--- src/rtl/roi_embed_axis_if.sv ---
// AXI-Stream bundle used on both sides of the ROI embedder.
// tuser marks start of frame on the master side; the slave side ignores it.
interface roi_embed_axis_if #(
  parameter int BIT_DATA = 8
);
  logic [BIT_DATA-1:0] tdata;
  logic                tvalid;
  logic                tlast;
  logic                tuser;
  logic                tready;

  modport master (output tdata, output tvalid, output tlast, output tuser, input tready);
  modport slave  (input tdata, input tvalid, input tlast, input tuser, output tready);
endinterface

--- src/rtl/roi_embed_axis.sv ---
// Rebuilds a full WIDTH x HEIGHT raster from an ROI pixel stream, filling
// every non-ROI position with a background value latched at frame start.
module roi_embed_axis #(
  parameter int WIDTH     = 800,
  parameter int HEIGHT    = 600,
  parameter int BIT_DATA  = 8,
  parameter int BIT_COORD = 32
) (
  input  logic                 clk_i,
  input  logic                 arst_i,
  input  logic                 enable_i,
  input  logic [BIT_COORD-1:0] xy_0_i,
  input  logic [BIT_COORD-1:0] xy_1_i,
  input  logic [BIT_DATA-1:0]  bg_i,
  roi_embed_axis_if.slave      s_axis,
  roi_embed_axis_if.master     m_axis,
  output logic                 frame_done_o,
  output logic                 err_o
);

  localparam int XW = $clog2(WIDTH + 1);
  localparam int YW = $clog2(HEIGHT + 1);
  localparam int CW = $clog2(WIDTH * HEIGHT + 1);

  localparam logic [10:0]   WIDTH_F  = 11'(WIDTH);
  localparam logic [9:0]    HEIGHT_F = 10'(HEIGHT);
  localparam logic [XW-1:0] X_LAST   = XW'(WIDTH);
  localparam logic [YW-1:0] Y_LAST   = YW'(HEIGHT);
  localparam logic [XW-1:0] X_ONE    = XW'(1);
  localparam logic [YW-1:0] Y_ONE    = YW'(1);
  localparam logic [CW-1:0] C_ONE    = CW'(1);

  typedef enum logic {IDLE, RUN} state_t;

  state_t              r_state;
  logic [XW-1:0]       r_x, r_xlo, r_xhi;
  logic [YW-1:0]       r_y, r_ylo, r_yhi;
  logic [BIT_DATA-1:0] r_bg;
  logic                r_ok;
  logic [CW-1:0]       r_n;
  logic [CW-1:0]       r_cnt;
  logic                r_done;
  logic                r_hold;
  logic [BIT_DATA-1:0] r_tdata;
  logic                r_tvalid;
  logic                r_tuser;
  logic                r_tlast;
  logic                r_fdone;
  logic                r_err;

  // Raw corner fields and the normalised rectangle they describe
  logic [10:0]   w_x0, w_x1, w_xlo_f, w_xhi_f;
  logic [9:0]    w_y0, w_y1, w_ylo_f, w_yhi_f;
  logic          w_ok_new;
  logic [XW-1:0] w_xlo_new, w_xhi_new, w_xspan;
  logic [YW-1:0] w_ylo_new, w_yhi_new, w_yspan;
  logic [CW-1:0] w_n_new;

  assign w_x0 = xy_0_i[26:16];
  assign w_y0 = xy_0_i[9:0];
  assign w_x1 = xy_1_i[26:16];
  assign w_y1 = xy_1_i[9:0];

  assign w_xlo_f = (w_x0 < w_x1) ? w_x0 : w_x1;
  assign w_xhi_f = (w_x0 < w_x1) ? w_x1 : w_x0;
  assign w_ylo_f = (w_y0 < w_y1) ? w_y0 : w_y1;
  assign w_yhi_f = (w_y0 < w_y1) ? w_y1 : w_y0;

  assign w_ok_new = (w_x0 != 11'd0) && (w_x1 != 11'd0) &&
                    (w_y0 != 10'd0) && (w_y1 != 10'd0) &&
                    (w_xhi_f <= WIDTH_F) && (w_yhi_f <= HEIGHT_F);

  assign w_xlo_new = w_xlo_f[XW-1:0];
  assign w_xhi_new = w_xhi_f[XW-1:0];
  assign w_ylo_new = w_ylo_f[YW-1:0];
  assign w_yhi_new = w_yhi_f[YW-1:0];
  assign w_xspan   = w_xhi_new - w_xlo_new + X_ONE;
  assign w_yspan   = w_yhi_new - w_ylo_new + Y_ONE;
  assign w_n_new   = CW'(w_xspan) * CW'(w_yspan);

  logic w_unused;
  assign w_unused = ^{xy_0_i[BIT_COORD-1:27], xy_0_i[15:10],
                      xy_1_i[BIT_COORD-1:27], xy_1_i[15:10], s_axis.tuser};

  // Frame sequencing and per-frame context selection
  logic w_run, w_frame_end, w_restart, w_start;

  assign w_run       = (r_state == RUN);
  assign w_frame_end = w_run && r_tvalid && m_axis.tready && r_tlast;
  assign w_restart   = w_frame_end && enable_i;
  assign w_start     = (!w_run && enable_i) || w_restart;

  // On a back-to-back restart the (1,1) beat is loaded in the same cycle the
  // previous tlast leaves, so it must see the freshly sampled context.
  logic [XW-1:0]       w_xlo, w_xhi;
  logic [YW-1:0]       w_ylo, w_yhi;
  logic [BIT_DATA-1:0] w_bg;
  logic                w_ok, w_done;
  logic [CW-1:0]       w_n, w_cnt, w_k;

  assign w_xlo  = w_restart ? w_xlo_new : r_xlo;
  assign w_xhi  = w_restart ? w_xhi_new : r_xhi;
  assign w_ylo  = w_restart ? w_ylo_new : r_ylo;
  assign w_yhi  = w_restart ? w_yhi_new : r_yhi;
  assign w_bg   = w_restart ? bg_i      : r_bg;
  assign w_ok   = w_restart ? w_ok_new  : r_ok;
  assign w_n    = w_restart ? w_n_new   : r_n;
  assign w_done = w_restart ? 1'b0      : r_done;
  assign w_cnt  = w_restart ? '0        : r_cnt;
  assign w_k    = w_cnt + C_ONE;

  // Position handling: r_hold parks the counters after the tlast beat is loaded
  logic w_load_en, w_inside, w_sready, w_s_hs, w_adv;
  logic w_x_end, w_last_pos, w_short, w_long;

  assign w_load_en = w_run && (!r_hold || w_restart) && (!r_tvalid || m_axis.tready);
  assign w_inside  = w_ok && !w_done &&
                     (r_x >= w_xlo) && (r_x <= w_xhi) &&
                     (r_y >= w_ylo) && (r_y <= w_yhi);
  assign w_sready  = w_load_en && w_inside;
  assign w_s_hs    = w_sready && s_axis.tvalid;
  assign w_adv     = w_load_en && (!w_inside || s_axis.tvalid);
  assign w_x_end   = (r_x == X_LAST);
  assign w_last_pos = w_x_end && (r_y == Y_LAST);

  assign w_short = w_s_hs && s_axis.tlast && (w_k < w_n);
  assign w_long  = w_s_hs && !s_axis.tlast && (w_k == w_n);

  always_ff @(posedge clk_i or posedge arst_i) begin
    if (arst_i) begin
      r_state  <= IDLE;
      r_x      <= X_ONE;
      r_y      <= Y_ONE;
      r_xlo    <= '0;
      r_xhi    <= '0;
      r_ylo    <= '0;
      r_yhi    <= '0;
      r_bg     <= '0;
      r_ok     <= 1'b0;
      r_n      <= '0;
      r_cnt    <= '0;
      r_done   <= 1'b0;
      r_hold   <= 1'b0;
      r_tdata  <= '0;
      r_tvalid <= 1'b0;
      r_tuser  <= 1'b0;
      r_tlast  <= 1'b0;
      r_fdone  <= 1'b0;
      r_err    <= 1'b0;
    end else begin
      r_fdone <= w_frame_end;

      if (w_start) begin
        r_xlo <= w_xlo_new;
        r_xhi <= w_xhi_new;
        r_ylo <= w_ylo_new;
        r_yhi <= w_yhi_new;
        r_bg  <= bg_i;
        r_ok  <= w_ok_new;
        r_n   <= w_n_new;
      end

      // Error is cleared at frame start but a beat in that same cycle may set it
      r_err  <= w_short || w_long || (r_err && !w_start);
      r_done <= w_short || (r_done && !w_start);
      r_cnt  <= w_s_hs ? w_k : (w_start ? '0 : r_cnt);

      case (r_state)
        IDLE: if (enable_i) r_state <= RUN;
        RUN:  if (w_frame_end && !enable_i) r_state <= IDLE;
        default: r_state <= IDLE;
      endcase

      if (w_adv) begin
        r_tdata  <= w_inside ? s_axis.tdata : w_bg;
        r_tvalid <= 1'b1;
        r_tuser  <= (r_x == X_ONE) && (r_y == Y_ONE);
        r_tlast  <= w_last_pos;
        r_hold   <= w_last_pos;
        if (w_x_end) begin
          r_x <= X_ONE;
          r_y <= w_last_pos ? Y_ONE : r_y + Y_ONE;
        end else begin
          r_x <= r_x + X_ONE;
        end
      end else if (w_load_en || w_frame_end) begin
        r_tvalid <= 1'b0;
        r_tuser  <= 1'b0;
        r_tlast  <= 1'b0;
        r_hold   <= 1'b0;
      end
    end
  end

  assign s_axis.tready = w_sready;
  assign m_axis.tdata  = r_tdata;
  assign m_axis.tvalid = r_tvalid;
  assign m_axis.tuser  = r_tuser;
  assign m_axis.tlast  = r_tlast;
  assign frame_done_o  = r_fdone;
  assign err_o         = r_err;

endmodule
--- src/flat_wrapper.sv ---
// flat-port wrapper written by rule: the top's interface ports become plain ports
module roi_embed_axis_flat 
#(
  parameter int WIDTH     = 800,
  parameter int HEIGHT    = 600,
  parameter int BIT_DATA  = 8,
  parameter int BIT_COORD = 32
)
  (clk_i, arst_i, enable_i, xy_0_i, xy_1_i, bg_i, frame_done_o, err_o, s_axis_tdata, s_axis_tvalid, s_axis_tlast, s_axis_tuser, s_axis_tready, m_axis_tdata, m_axis_tvalid, m_axis_tlast, m_axis_tuser, m_axis_tready);
  roi_embed_axis_if #(.BIT_DATA(BIT_DATA)) s_axis_i ();
  roi_embed_axis_if #(.BIT_DATA(BIT_DATA)) m_axis_i ();
  input  logic clk_i;
  input  logic arst_i;
  input  logic enable_i;
  input  logic [BIT_COORD-1:0] xy_0_i;
  input  logic [BIT_COORD-1:0] xy_1_i;
  input  logic [BIT_DATA-1:0] bg_i;
  output logic frame_done_o;
  output logic err_o;
  input wire logic [$bits(s_axis_i.tdata)-1:0] s_axis_tdata;
  input wire logic [$bits(s_axis_i.tvalid)-1:0] s_axis_tvalid;
  input wire logic [$bits(s_axis_i.tlast)-1:0] s_axis_tlast;
  input wire logic [$bits(s_axis_i.tuser)-1:0] s_axis_tuser;
  output wire logic [$bits(s_axis_i.tready)-1:0] s_axis_tready;
  output wire logic [$bits(m_axis_i.tdata)-1:0] m_axis_tdata;
  output wire logic [$bits(m_axis_i.tvalid)-1:0] m_axis_tvalid;
  output wire logic [$bits(m_axis_i.tlast)-1:0] m_axis_tlast;
  output wire logic [$bits(m_axis_i.tuser)-1:0] m_axis_tuser;
  input wire logic [$bits(m_axis_i.tready)-1:0] m_axis_tready;
  assign s_axis_i.tdata = s_axis_tdata;
  assign s_axis_i.tvalid = s_axis_tvalid;
  assign s_axis_i.tlast = s_axis_tlast;
  assign s_axis_i.tuser = s_axis_tuser;
  assign s_axis_tready = s_axis_i.tready;
  assign m_axis_tdata = m_axis_i.tdata;
  assign m_axis_tvalid = m_axis_i.tvalid;
  assign m_axis_tlast = m_axis_i.tlast;
  assign m_axis_tuser = m_axis_i.tuser;
  assign m_axis_i.tready = m_axis_tready;
  roi_embed_axis #(.WIDTH(WIDTH), .HEIGHT(HEIGHT), .BIT_DATA(BIT_DATA), .BIT_COORD(BIT_COORD)) u_core (.clk_i(clk_i), .arst_i(arst_i), .enable_i(enable_i), .xy_0_i(xy_0_i), .xy_1_i(xy_1_i), .bg_i(bg_i), .s_axis(s_axis_i), .m_axis(m_axis_i), .frame_done_o(frame_done_o), .err_o(err_o));
endmodule
--- config.mk ---
export PLATFORM = asap7
export DESIGN_NAME = roi_embed_axis_flat
export DESIGN_NICKNAME = d
export VERILOG_FILES = /design/src/rtl/roi_embed_axis_if.sv /design/src/rtl/roi_embed_axis.sv /design/src/flat_wrapper.sv
export SDC_FILE = /design/constraint.sdc
export NUM_CORES = 1
export LEC_CHECK = 0
export ABC_CLOCK_PERIOD_IN_PS = 1640
export BUFFER_PORTS_ARGS = -buffer_cell BUFx2_ASAP7_75t_R
export CAP_MARGIN = 0
export CORE_UTILIZATION = 60
export CORNER = BC
export DETAILED_ROUTE_END_ITERATION = 7
export PLACE_DENSITY = 0.81
export SLEW_MARGIN = 20
export SYNTH_ARGS = -nofsm -noshare
export SYNTH_HDL_FRONTEND = slang
export SYNTH_SLANG_ARGS = --single-unit
--- constraint.sdc ---
# times in ps, capacitances in fF
create_clock -name clk_i -period 1640 [get_ports clk_i]
set_clock_uncertainty 10 [all_clocks]
set_input_delay 246 -clock clk_i [delete_from_list [all_inputs] [get_ports clk_i]]
set_output_delay 246 -clock clk_i [all_outputs]
set_load 1 [all_outputs]
==> implementation parameters, run 1 <==
Parameter                              Value

Floorplanning
  Number of placed I/O pins    just over 100
  Chip Height    about 21 um
  Die area    452.8 sq um
  Area of the core    approximately 370 sq um
  Standard-cell rows    71
  Width of the die    21.28 um
  Initial core utilization    60.51%

Route
  DRC marker count from the first detailed-route iteration    402
  Detailed-routing iteration count for the pre-antenna-repair pass    5
  Routed WL per cell    2.137 um
  Antenna-violating nets left    0
  Via-per-instance ratio    about 8
  Final wirelength    4454 um
  Number of vias in the routed layout    16,449
  DRC errors left    0

Layout
  Number of diodes    0
  Share of layout cells above drive strength 1    between 30 and 40%
  Number of nets in the final layout    2,082
  Layout Area Growth over Synthesis    5.381%

Synthesis
  Synthesized netlist cell count    around 1,800
  Synth async-reset ratio    100.0%
  Top cell types by occurrence after synthesis    INVx1_ASAP7_75t_R (206), AND2x2_ASAP7_75t_R (158), NAND2x1_ASAP7_75t_R (156)
  Fraction of synthesized cell area in xor and xnor cells    10.72%
  Area share of fa/ha/maj cells after synthesis    7.389%
  Ranking of synthesized cells by area    DFFASRHQNx1_ASAP7_75t_R (21%), XNOR2x2_ASAP7_75t_R (7.3%), AND2x2_ASAP7_75t_R (6.2%)
  Synth warn    1
  Top cell type's share of synthesized area    20.74%
  Sequential cell area fraction in the yosys report    20.74%
  Main combinational cell family by area after synthesis    simple AND/OR/NAND/NOR gates
  Count of different cell masters after synthesis    between 50 and 60
  Post-synthesis instance area    223.0 sq um
  Most instantiated flip-flop cell in the synthesis netlist    DFFASRHQNx1_ASAP7_75t_R
  Post-synthesis share of cell area spent on and, or, nand and nor gates    26.95%
  Cell with the most instances after synthesis    INVx1_ASAP7_75t_R
  Cell type with the highest aggregate area in the netlist    DFFASRHQNx1_ASAP7_75t_R
  Average size of a mapped cell    0.1221 sq um
  Flops & latches, synth    122
  Complex-gate fraction of the synthesized area    26.10%

Clock tree
  Latest clock arrival within the worst-skew pair    between 60 and 70 ps
  Post-cts gate resize count    0
  Post-CTS setup-driven buffer insertion count    0
  Number of buffers created by CTS    17
  Hold-fix buffer count after cts    0
  Master cell of the clock root buffer    BUFx4_ASAP7_75t_R
  CTS H-tree depth    4
  Clock tree from TritonCTS    done
  Total number of clock tree sinks    between 100 and 150
  Buffers from clock root to sink, at most    2
  Clock transition at the registers of the reported paths    11 ps

Worst setup path
  Biggest fanout along the worst timing path    25
  Worst R2R Setup Slack    roughly 960 ps
  Worst path most repeated cell    FAx1_ASAP7_75t_R
  Category of the worst setup path capture point    register
  Startpoint type of the worst setup path    input port
  Biggest cell delay along the critical path    130 ps
  Data arrival time of the worst path    1458 ps
  Required time worst endpoint    1674 ps
  Kind of critical path    input port to register
  Critical-path cell with the highest stage delay    FAx1_ASAP7_75t_R

Global routing
  Congestion Overflow GR    0
  Vias in the first global route    14,840
  GRT Total Usage    11.95%
  Maximum number of pins on one net before global-route repair    112
  Global-route wire length before repair    roughly 7200 um

Timing
  Worst max-slew margin expressed relative to the limit    27.02%
  Setup WS post-layout    215.8 ps
  Count of pins over their slew limit    0
  Final worst path period share    86.84%
  Worst hold margin    29.14 ps
  Tmin final    1424 ps
  Number of setup violations in the final report    0
  Final total negative setup slack    0 ps
  Maximum clock frequency    702.2 MHz
  Worst-Margin Slew    233.5 ps
  Unrepaired setup endpoints after global routing    false
  Hold violation count in the final report    0

Place
  Dpl ws    162.2 ps
  Quantity of I/O buffers inserted on ports    77
  Routability-driven placement congestion ratio    0.5942
  HPWL after detailed placement    3405 um

Worst hold path
  Tightest Hold Check Type    register to register

Run status
  Result of the run    finished clean

Job
  Max-cap violations    0
[worst paths after layout]
check                          startpoint             end  depth (start not counted)
max                            xy_1_i[24]   u_core.r_done                         45
min                         u_core.r_hold   u_core.r_hold                          1
max reg2reg                u_core.r_state   u_core.r_x[9]                         17
min reg2reg                 u_core.r_hold   u_core.r_hold                          1
max in group asynchronous          arst_i   u_core.r_y[0]                          3
min in group asynchronous          arst_i  u_core.r_bg[0]                          2
[stage by stage]
step           cell area, sq um  cells  utilization, %
2_1_floorplan             228.3   1947               -
3_3_place_gp              229.8   2054           62.35
3_5_place_dp              229.8   2054           62.35
4_1_cts                   235.0   2084           63.76
5_1_grt                   235.0   2084           63.76
6_report                  235.0   2084           63.76
[cells by family (layout without fill, tap and decap cells)]
kind of cell,count (synthesis),after routing
compound gates,484,484
xor+xnor,149,149
fa+ha+maj,90,90
buf+inv,325,320
flops,122,122
other cells,1,122
simple gates,655,655
[final cells by class]
type | instances | area, sq um
clock buffer | 25 | 4.841
sequential | 122 | 46.25
tap | 142 | 4.141
multi-input combinational | 1378 | 158.7
inverter | 208 | 9.156
clock inverter | 5 | 0.3645
timing repair buffer | 82 | 6.167
tie | 122 | 5.336
fill | 1885 | 133.5
[sequential cells by signal, summed over array words and instances, names as in the netlist]
signal                cells
u_core.r_cnt             19
u_core.r_n               19
u_core.r_x               10
u_core.r_xhi             10
u_core.r_xlo             10
u_core.r_y               10
u_core.r_yhi             10
u_core.r_ylo             10
u_core.m_axis.tdata       8
u_core.r_bg               8
u_core.err_o              1
u_core.frame_done_o       1
u_core.m_axis.tuser       1
u_core.m_axis.tvalid      1
u_core.r_done             1
u_core.r_hold             1
u_core.r_ok               1
u_core.r_state            1
[layout by cell type (no fill, tap or decap), types with 35 or more instances in the layout]
| cell | Yosys | final |
|---|---|---|
| AND2x2_ASAP7_75t_R | 158 | 158 |
| XNOR2x2_ASAP7_75t_R | 102 | 102 |
| DFFASRHQNx1_ASAP7_75t_R | 122 | 122 |
| FAx1_ASAP7_75t_R | 64 | 64 |
| BUFx2_ASAP7_75t_R | 100 | 78 |
| NOR2x1_ASAP7_75t_R | 50 | 50 |
| OR2x2_ASAP7_75t_R | 61 | 61 |
| XOR2x2_ASAP7_75t_R | 46 | 46 |
| OR3x1_ASAP7_75t_R | 70 | 70 |
| NAND2x1_ASAP7_75t_R | 156 | 155 |
| OA21x2_ASAP7_75t_R | 113 | 113 |
| AO21x1_ASAP7_75t_R | 107 | 107 |
| OAI21x1_ASAP7_75t_R | 43 | 43 |
| AOI21x1_ASAP7_75t_R | 53 | 53 |
| AND3x1_ASAP7_75t_R | 56 | 56 |
| OA211x2_ASAP7_75t_R | 47 | 47 |
| TIEHIx1_ASAP7_75t_R | 1 | 122 |
| INVx1_ASAP7_75t_R | 206 | 205 |
| AND4x1_ASAP7_75t_R | 35 | 35 |
[worst max-delay path, delay by kind of cell]
| kind | cells | cell delay [ps] |
|---|---|---|
| AOI/OAI and AO/OA | 14 | 260 |
| and+or+nand+nor | 10 | 320 |
| xor gates and xnor gates | 3 | 99 |
| buffers and inverters | 7 | 98 |
| adders and majority gates | 11 | 421 |
[routing by layer]
metal  wire [um]  global-route usage, %  up-vias
M1             -                      -     6179
M2          1565                  28.38     9191
M3          2311                  25.03     1017
M4           509                  2.635       62
M5            67                  1.960        0
M6             0                      0        0
M7             0                      0        -
Power of run 1 is left out: the tool's default activity adds up to more than one toggle a clock period on the data nets, which glitch-free logic cannot reach.
==> run 2: changes to the inputs <==
Settings changed: ABC_CLOCK_PERIOD_IN_PS 1640 to 1650, CAP_MARGIN 0 to 20.
Clock period 1640 ps to 1650 ps, I/O delays scaled along.
==> run 2 against run 1 <==
Net effect: non-clock buffer count is the same; worst setup slack gained 9.9 ps; core utilization is essentially flat; design area is essentially flat; routed wire length grew 0.58%; register-to-register slack gained 25 ps; sequential share of layout area is essentially flat; first-iteration DRC count shrank 9.7%; critical path type unchanged; critical endpoint unchanged; highest routed layer is now M6.
==> implementation parameters, run 2 (synthesis gave the netlist of run 1 again) <==
Parameter                              Value

Route
  Antenna-violating nets left    0
  Via-per-instance ratio    7.911
  Number of vias in the routed layout    16,502
  Highest routing layer actually used    M6
  Detailed-routing iteration count for the pre-antenna-repair pass    4
  Final wirelength    approximately 4500 um
  Routed WL per cell    2.148 um
  Routed length on M3    approximately 2300 um
  M4 routed WL    508 um
  DRT M2 WL    1568 um
  DRC errors left    0
  DRC marker count from the first detailed-route iteration    363

Layout
  Number of diodes    0
  Layout filler cell count    1,950
  Layout Area Growth over Synthesis    5.361%
  Most common cell after layout, fill and taps aside    INVx1_ASAP7_75t_R
  Seq. cell area    46.25 sq um
  Commonest cells after routing, fill and taps aside    INVx1_ASAP7_75t_R (205), AND2x2_ASAP7_75t_R (158), NAND2x1_ASAP7_75t_R (155)
  Share of layout cells above drive strength 1    37.86%
  Post-layout util    63.75%
  Number of nets in the final layout    around 2,100
  Filler-free cell count of the finished design    2,086
  Registers with the highest flip-flop counts    u_core.r_cnt (19), u_core.r_n (19)
  Combined area of the multi-input logic cells    158.7 sq um

Worst setup path
  Launching point of the worst reg2reg path    u_core.r_state
  Worst flop-to-flop path endpoint    u_core.r_x[9]
  Critical-path cell with the highest stage delay    FAx1_ASAP7_75t_R
  Biggest cell delay along the critical path    131 ps
  Startpoint type of the worst setup path    input port
  Worst R2R Setup Slack    980 ps
  Number of cells traversed by the worst register-to-register path    17
  Biggest fanout along the worst timing path    25
  Category of the worst setup path capture point    register
  Required time worst endpoint    between 1500 and 2000 ps
  Kind of critical path    input port to register
  Data arrival time of the worst path    1459 ps
  Capturing element of the worst setup path    u_core.r_done
  First element of the critical path    xy_1_i[24]
  Worst path most repeated cell    FAx1_ASAP7_75t_R

Timing
  Final total negative setup slack    0 ps
  Setup WS post-layout    225.7 ps
  Hold violation count in the final report    0
  Tmin final    around 1400 ps
  Count of pins over their slew limit    0
  Worst-Margin Slew    258.5 ps
  Worst max-slew margin expressed relative to the limit    19.21%
  Number of setup violations in the final report    0
  Maximum clock frequency    702.1 MHz
  Final worst path period share    86.32%
  Unrepaired setup endpoints after global routing    false

Clock tree
  CTS H-tree depth    4
  Number of buffers created by CTS    17
  Buffers from clock root to sink, at most    2
  Clock transition at the registers of the reported paths    11 ps
  Total number of clock tree sinks    122
  Latest clock arrival within the worst-skew pair    70 ps
  Post-CTS setup-driven buffer insertion count    0
  Hold-fix buffer count after cts    0
  Post-cts gate resize count    0
  Clock tree from TritonCTS    done
  Master cell of the clock root buffer    BUFx4_ASAP7_75t_R

Global routing
  Vias in the first global route    15,109
  Maximum number of pins on one net before global-route repair    between 100 and 150
  Congestion Overflow GR    0
  Global-route wire length before repair    roughly 7300 um
  GRT Total Usage    a little under an eighth

Place
  Dpl ws    between 150 and 200 ps
  Quantity of I/O buffers inserted on ports    77
  Number of placed cells counting well taps    2,054
  HPWL after detailed placement    3398 um
  Routability-driven placement congestion ratio    0.5957

Floorplanning
  Area of the core    368.5 sq um
  Chip Height    21.28 um
  Number of placed I/O pins    101
  Width of the die    21.28 um
  Initial core utilization    between 60 and 70%
  Die area    452.8 sq um
  Standard-cell rows    between 70 and 80

Run status
  Result of the run    finished clean

Job
  Max-cap violations    0

Worst hold path
  Tightest Hold Check Type    register to register
## run 2: critical path: cells and delay by family
| family | cells | cell delay, ps |
|---|---|---|
| adder cells (fa/ha/maj) | 11 | 420 |
| AO/OA/AOI/OAI | 14 | 260 |
| buffers and inverters | 7 | 98 |
| XOR/XNOR | 3 | 99 |
| AND/OR/NAND/NOR | 10 | 322 |
## run 2: metal layers
layer / track usage (%) / vias to the layer above
M1: - / 6181
M2: 27.98 / 9152
M4: 2.891 / 78
M7: 0 / -
M6: 0 / 0
M5: 1.933 / 4
M3: 25.31 / 1087
## run 2: worst min path at each step
stage	start	endpoint	slack [ps]	cells after the start
floorplan	u_core.r_hold	u_core.r_hold	27	1
global placement	u_core.r_hold	u_core.r_hold	28	1
detailed placement	u_core.r_hold	u_core.r_hold	29	1
CTS	u_core.r_hold	u_core.r_hold	29	1
global route	u_core.m_axis.tdata[4]	u_core.m_axis.tdata[4]	30	1
finish	u_core.r_hold	u_core.r_hold	29	1
## run 2: layout make-up
class	count	share of cell area (%)
multi-input combinational	1378	67.56
sequential	122	19.68
inverter	208	3.897
timing repair buffer	82	2.625
tie	122	2.271
clock buffer	23	1.887
tap	142	1.762
clock inverter	9	0.3103
## run 2: through the flow
step | hold WS, ps | area (sq um)
after CTS | 29.10 | 234.9
after global placement | 28.28 | 229.8
after global routing | 30.35 | 234.9
final | 29.24 | 234.9
after floorplan | 27.11 | 228.3
after detailed placement | 28.86 | 229.8
Power of run 2 is left out for the same reason.
==> run 3: changes to the inputs <==
==> constraint.sdc (replaced) <==
# times in ps, capacitances in fF
create_clock -name clk_i -period 1650 [get_ports clk_i]
set_clock_uncertainty 10 [all_clocks]
set_input_delay 330 -clock clk_i [delete_from_list [all_inputs] [get_ports clk_i]]
set_output_delay 330 -clock clk_i [all_outputs]
set_load 1 [all_outputs]
==> run 3 against run 2 <==
Net effect: final cell count about the same; design area up 0.40%; fmax down 5.9%; flip-flop and latch count unchanged; non-clock buffer count up 2; critical path depth unchanged; routed wire length up 1.3%; worst hold slack worse by 0.45 ps; global-route usage up 0.20 points.
==> implementation parameters, run 3 (synthesis gave the netlist of run 1 again) <==
Parameter                              Value

Run status
  Result of the run    finished clean

Worst setup path
  Number of cells traversed by the worst register-to-register path    17
  Category of the worst setup path capture point    register
  Delay-heaviest family, CP    adder cells
  Critical Path Stages    45
  Number of buffers and inverters on the critical path    7
  First element of the critical path    xy_1_i[24]
  Kind of critical path    input port to register
  Critical-path cell with the highest stage delay    FAx1_ASAP7_75t_R
  Launching point of the worst reg2reg path    u_core.r_state
  Biggest fanout along the worst timing path    25
  Worst path most repeated cell    FAx1_ASAP7_75t_R
  Worst flop-to-flop path endpoint    u_core.r_x[9]
  Data arrival time of the worst path    1551 ps
  Required time worst endpoint    1688 ps
  Biggest cell delay along the critical path    138 ps
  Capturing element of the worst setup path    u_core.r_done
  Worst R2R Setup Slack    between 900 and 1000 ps
  Startpoint type of the worst setup path    input port

Global routing
  Global-route wire length before repair    between 7000 and 8000 um
  GRT Total Usage    12.18%
  Congestion Overflow GR    0
  Vias in the first global route    15,122
  Maximum number of pins on one net before global-route repair    roughly 110

Clock tree
  Clock transition at the registers of the reported paths    between 10 and 15 ps
  CTS H-tree depth    4
  Buffers from clock root to sink, at most    2
  Number of buffers created by CTS    17
  Post-CTS setup-driven buffer insertion count    0
  Hold-fix buffer count after cts    0
  Total number of clock tree sinks    roughly 120
  Post-cts gate resize count    0
  Master cell of the clock root buffer    BUFx4_ASAP7_75t_R
  Clock tree from TritonCTS    done
  Latest clock arrival within the worst-skew pair    68 ps

Route
  Routed WL per cell    2.174 um
  Detailed-routing iteration count for the pre-antenna-repair pass    6
  Number of vias in the routed layout    between 15,000 and 20,000
  Final wirelength    approximately 4500 um
  M4 routed WL    491 um
  Antenna-violating nets left    0
  DRC marker count from the first detailed-route iteration    400
  DRC errors left    0
  Via-per-instance ratio    8.026
  Routed length on M3    around 2400 um
  DRT M2 WL    roughly 1600 um

Layout
  Registers with the highest flip-flop counts    u_core.r_cnt (19), u_core.r_n (19)
  Share of layout cells above drive strength 1    37.89%
  Number of diodes    0
  Post-layout util    64.01%
  Layout Area Growth over Synthesis    5.786%
  Commonest cells after routing, fill and taps aside    INVx1_ASAP7_75t_R (205), AND2x2_ASAP7_75t_R (158), NAND2x1_ASAP7_75t_R (155)
  Number of nets in the final layout    2,084
  Most common cell after layout, fill and taps aside    INVx1_ASAP7_75t_R

Job
  Max-cap violations    0

Timing
  Maximum clock frequency    661.0 MHz
  Final total negative setup slack    0 ps
  Count of pins over their slew limit    0
  Unrepaired setup endpoints after global routing    false
  Final worst path period share    91.69%
  Worst max-slew margin expressed relative to the limit    7.969%
  Hold violation count in the final report    0
  Worst-Margin Slew    294.5 ps
  Worst hold margin    28.79 ps
  Tmin final    1513 ps
  Number of setup violations in the final report    0

Place
  Quantity of I/O buffers inserted on ports    between 70 and 80
  Routability-driven placement congestion ratio    0.5872
  HPWL after detailed placement    3412 um

Floorplanning
  Standard-cell rows    71
  Initial core utilization    60.51%
  Die area    452.8 sq um
  Chip Height    21.28 um
  Width of the die    21.28 um
  Number of placed I/O pins    101
  Area of the core    ~370 sq um

Worst hold path
  Tightest Hold Check Type    register to register
run 3: cell types whose count changed in the layout (fill, tap and decap cells not counted), sizes merged:
cell  change
BUF       +4
INV       -3
run 3: routing by layer:
layer | part of all wire [%] | vias to the layer above | track usage [%]
M7 | 0 | - | 0
M6 | 0 | 0 | 0
M5 | 1.7 | 0 | 2.200
M4 | 11 | 71 | 2.489
M3 | 52 | 1065 | 25.82
M2 | 35 | 9429 | 28.53
M1 | - | 6185 | -
run 3: cell type report:
type,instances,area (sq um)
clock buffers,25,4.899
clock inverters,6,0.5686
fillers,1899,132.6
inverters,208,9.156
multi-input cells,1378,158.7
flip-flops and latches,122,46.25
well taps,142,4.141
tie cells,122,5.336
repair buffers,84,6.809
run 3: worst min-delay path by stage:
| stage | cells past startpoint | to | slack [ps] | startpoint |
|---|---|---|---|---|
| 6_report | 1 | u_core.r_hold | 29 | u_core.r_hold |
| 2_1_floorplan | 1 | u_core.r_hold | 27 | u_core.r_hold |
| 3_5_place_dp | 1 | u_core.r_hold | 29 | u_core.r_hold |
| 3_3_place_gp | 1 | u_core.r_hold | 28 | u_core.r_hold |
| 4_1_cts | 1 | u_core.r_hold | 29 | u_core.r_hold |
| 5_1_grt | 1 | u_core.r_hold | 30 | u_core.r_hold |
run 3: worst register-to-register path, stage delays in order, from the launching register on:
cell and delay, ps:
DFFASRHQNx1_ASAP7_75t_R 51, INVx1_ASAP7_75t_R 18, AND3x1_ASAP7_75t_R 19, NAND2x1_ASAP7_75t_R 17, INVx2_ASAP7_75t_R 17, NAND2x2_ASAP7_75t_R 72, BUFx6f_ASAP7_75t_R 45, OA31x2_ASAP7_75t_R 116
XNOR2x2_ASAP7_75t_R 27, OR4x1_ASAP7_75t_R 25, OR4x1_ASAP7_75t_R 29, AND5x2_ASAP7_75t_R 28, NAND3x2_ASAP7_75t_R 35, OAI21x1_ASAP7_75t_R 44, OR3x1_ASAP7_75t_R 41, OR5x1_ASAP7_75t_R 40
INVx1_ASAP7_75t_R 9, AO21x1_ASAP7_75t_R 14
run 3: through the flow:
stage,cell area [sq um],cells,worst slack (ps)
2_1_floorplan,228.3,1947,222.7
3_3_place_gp,229.8,2054,99.50
3_5_place_dp,229.8,2054,85.99
4_1_cts,235.2,2085,148.2
5_1_grt,235.9,2087,97.15
6_report,235.9,2087,137.1
Power of run 3 is left out for the same reason.
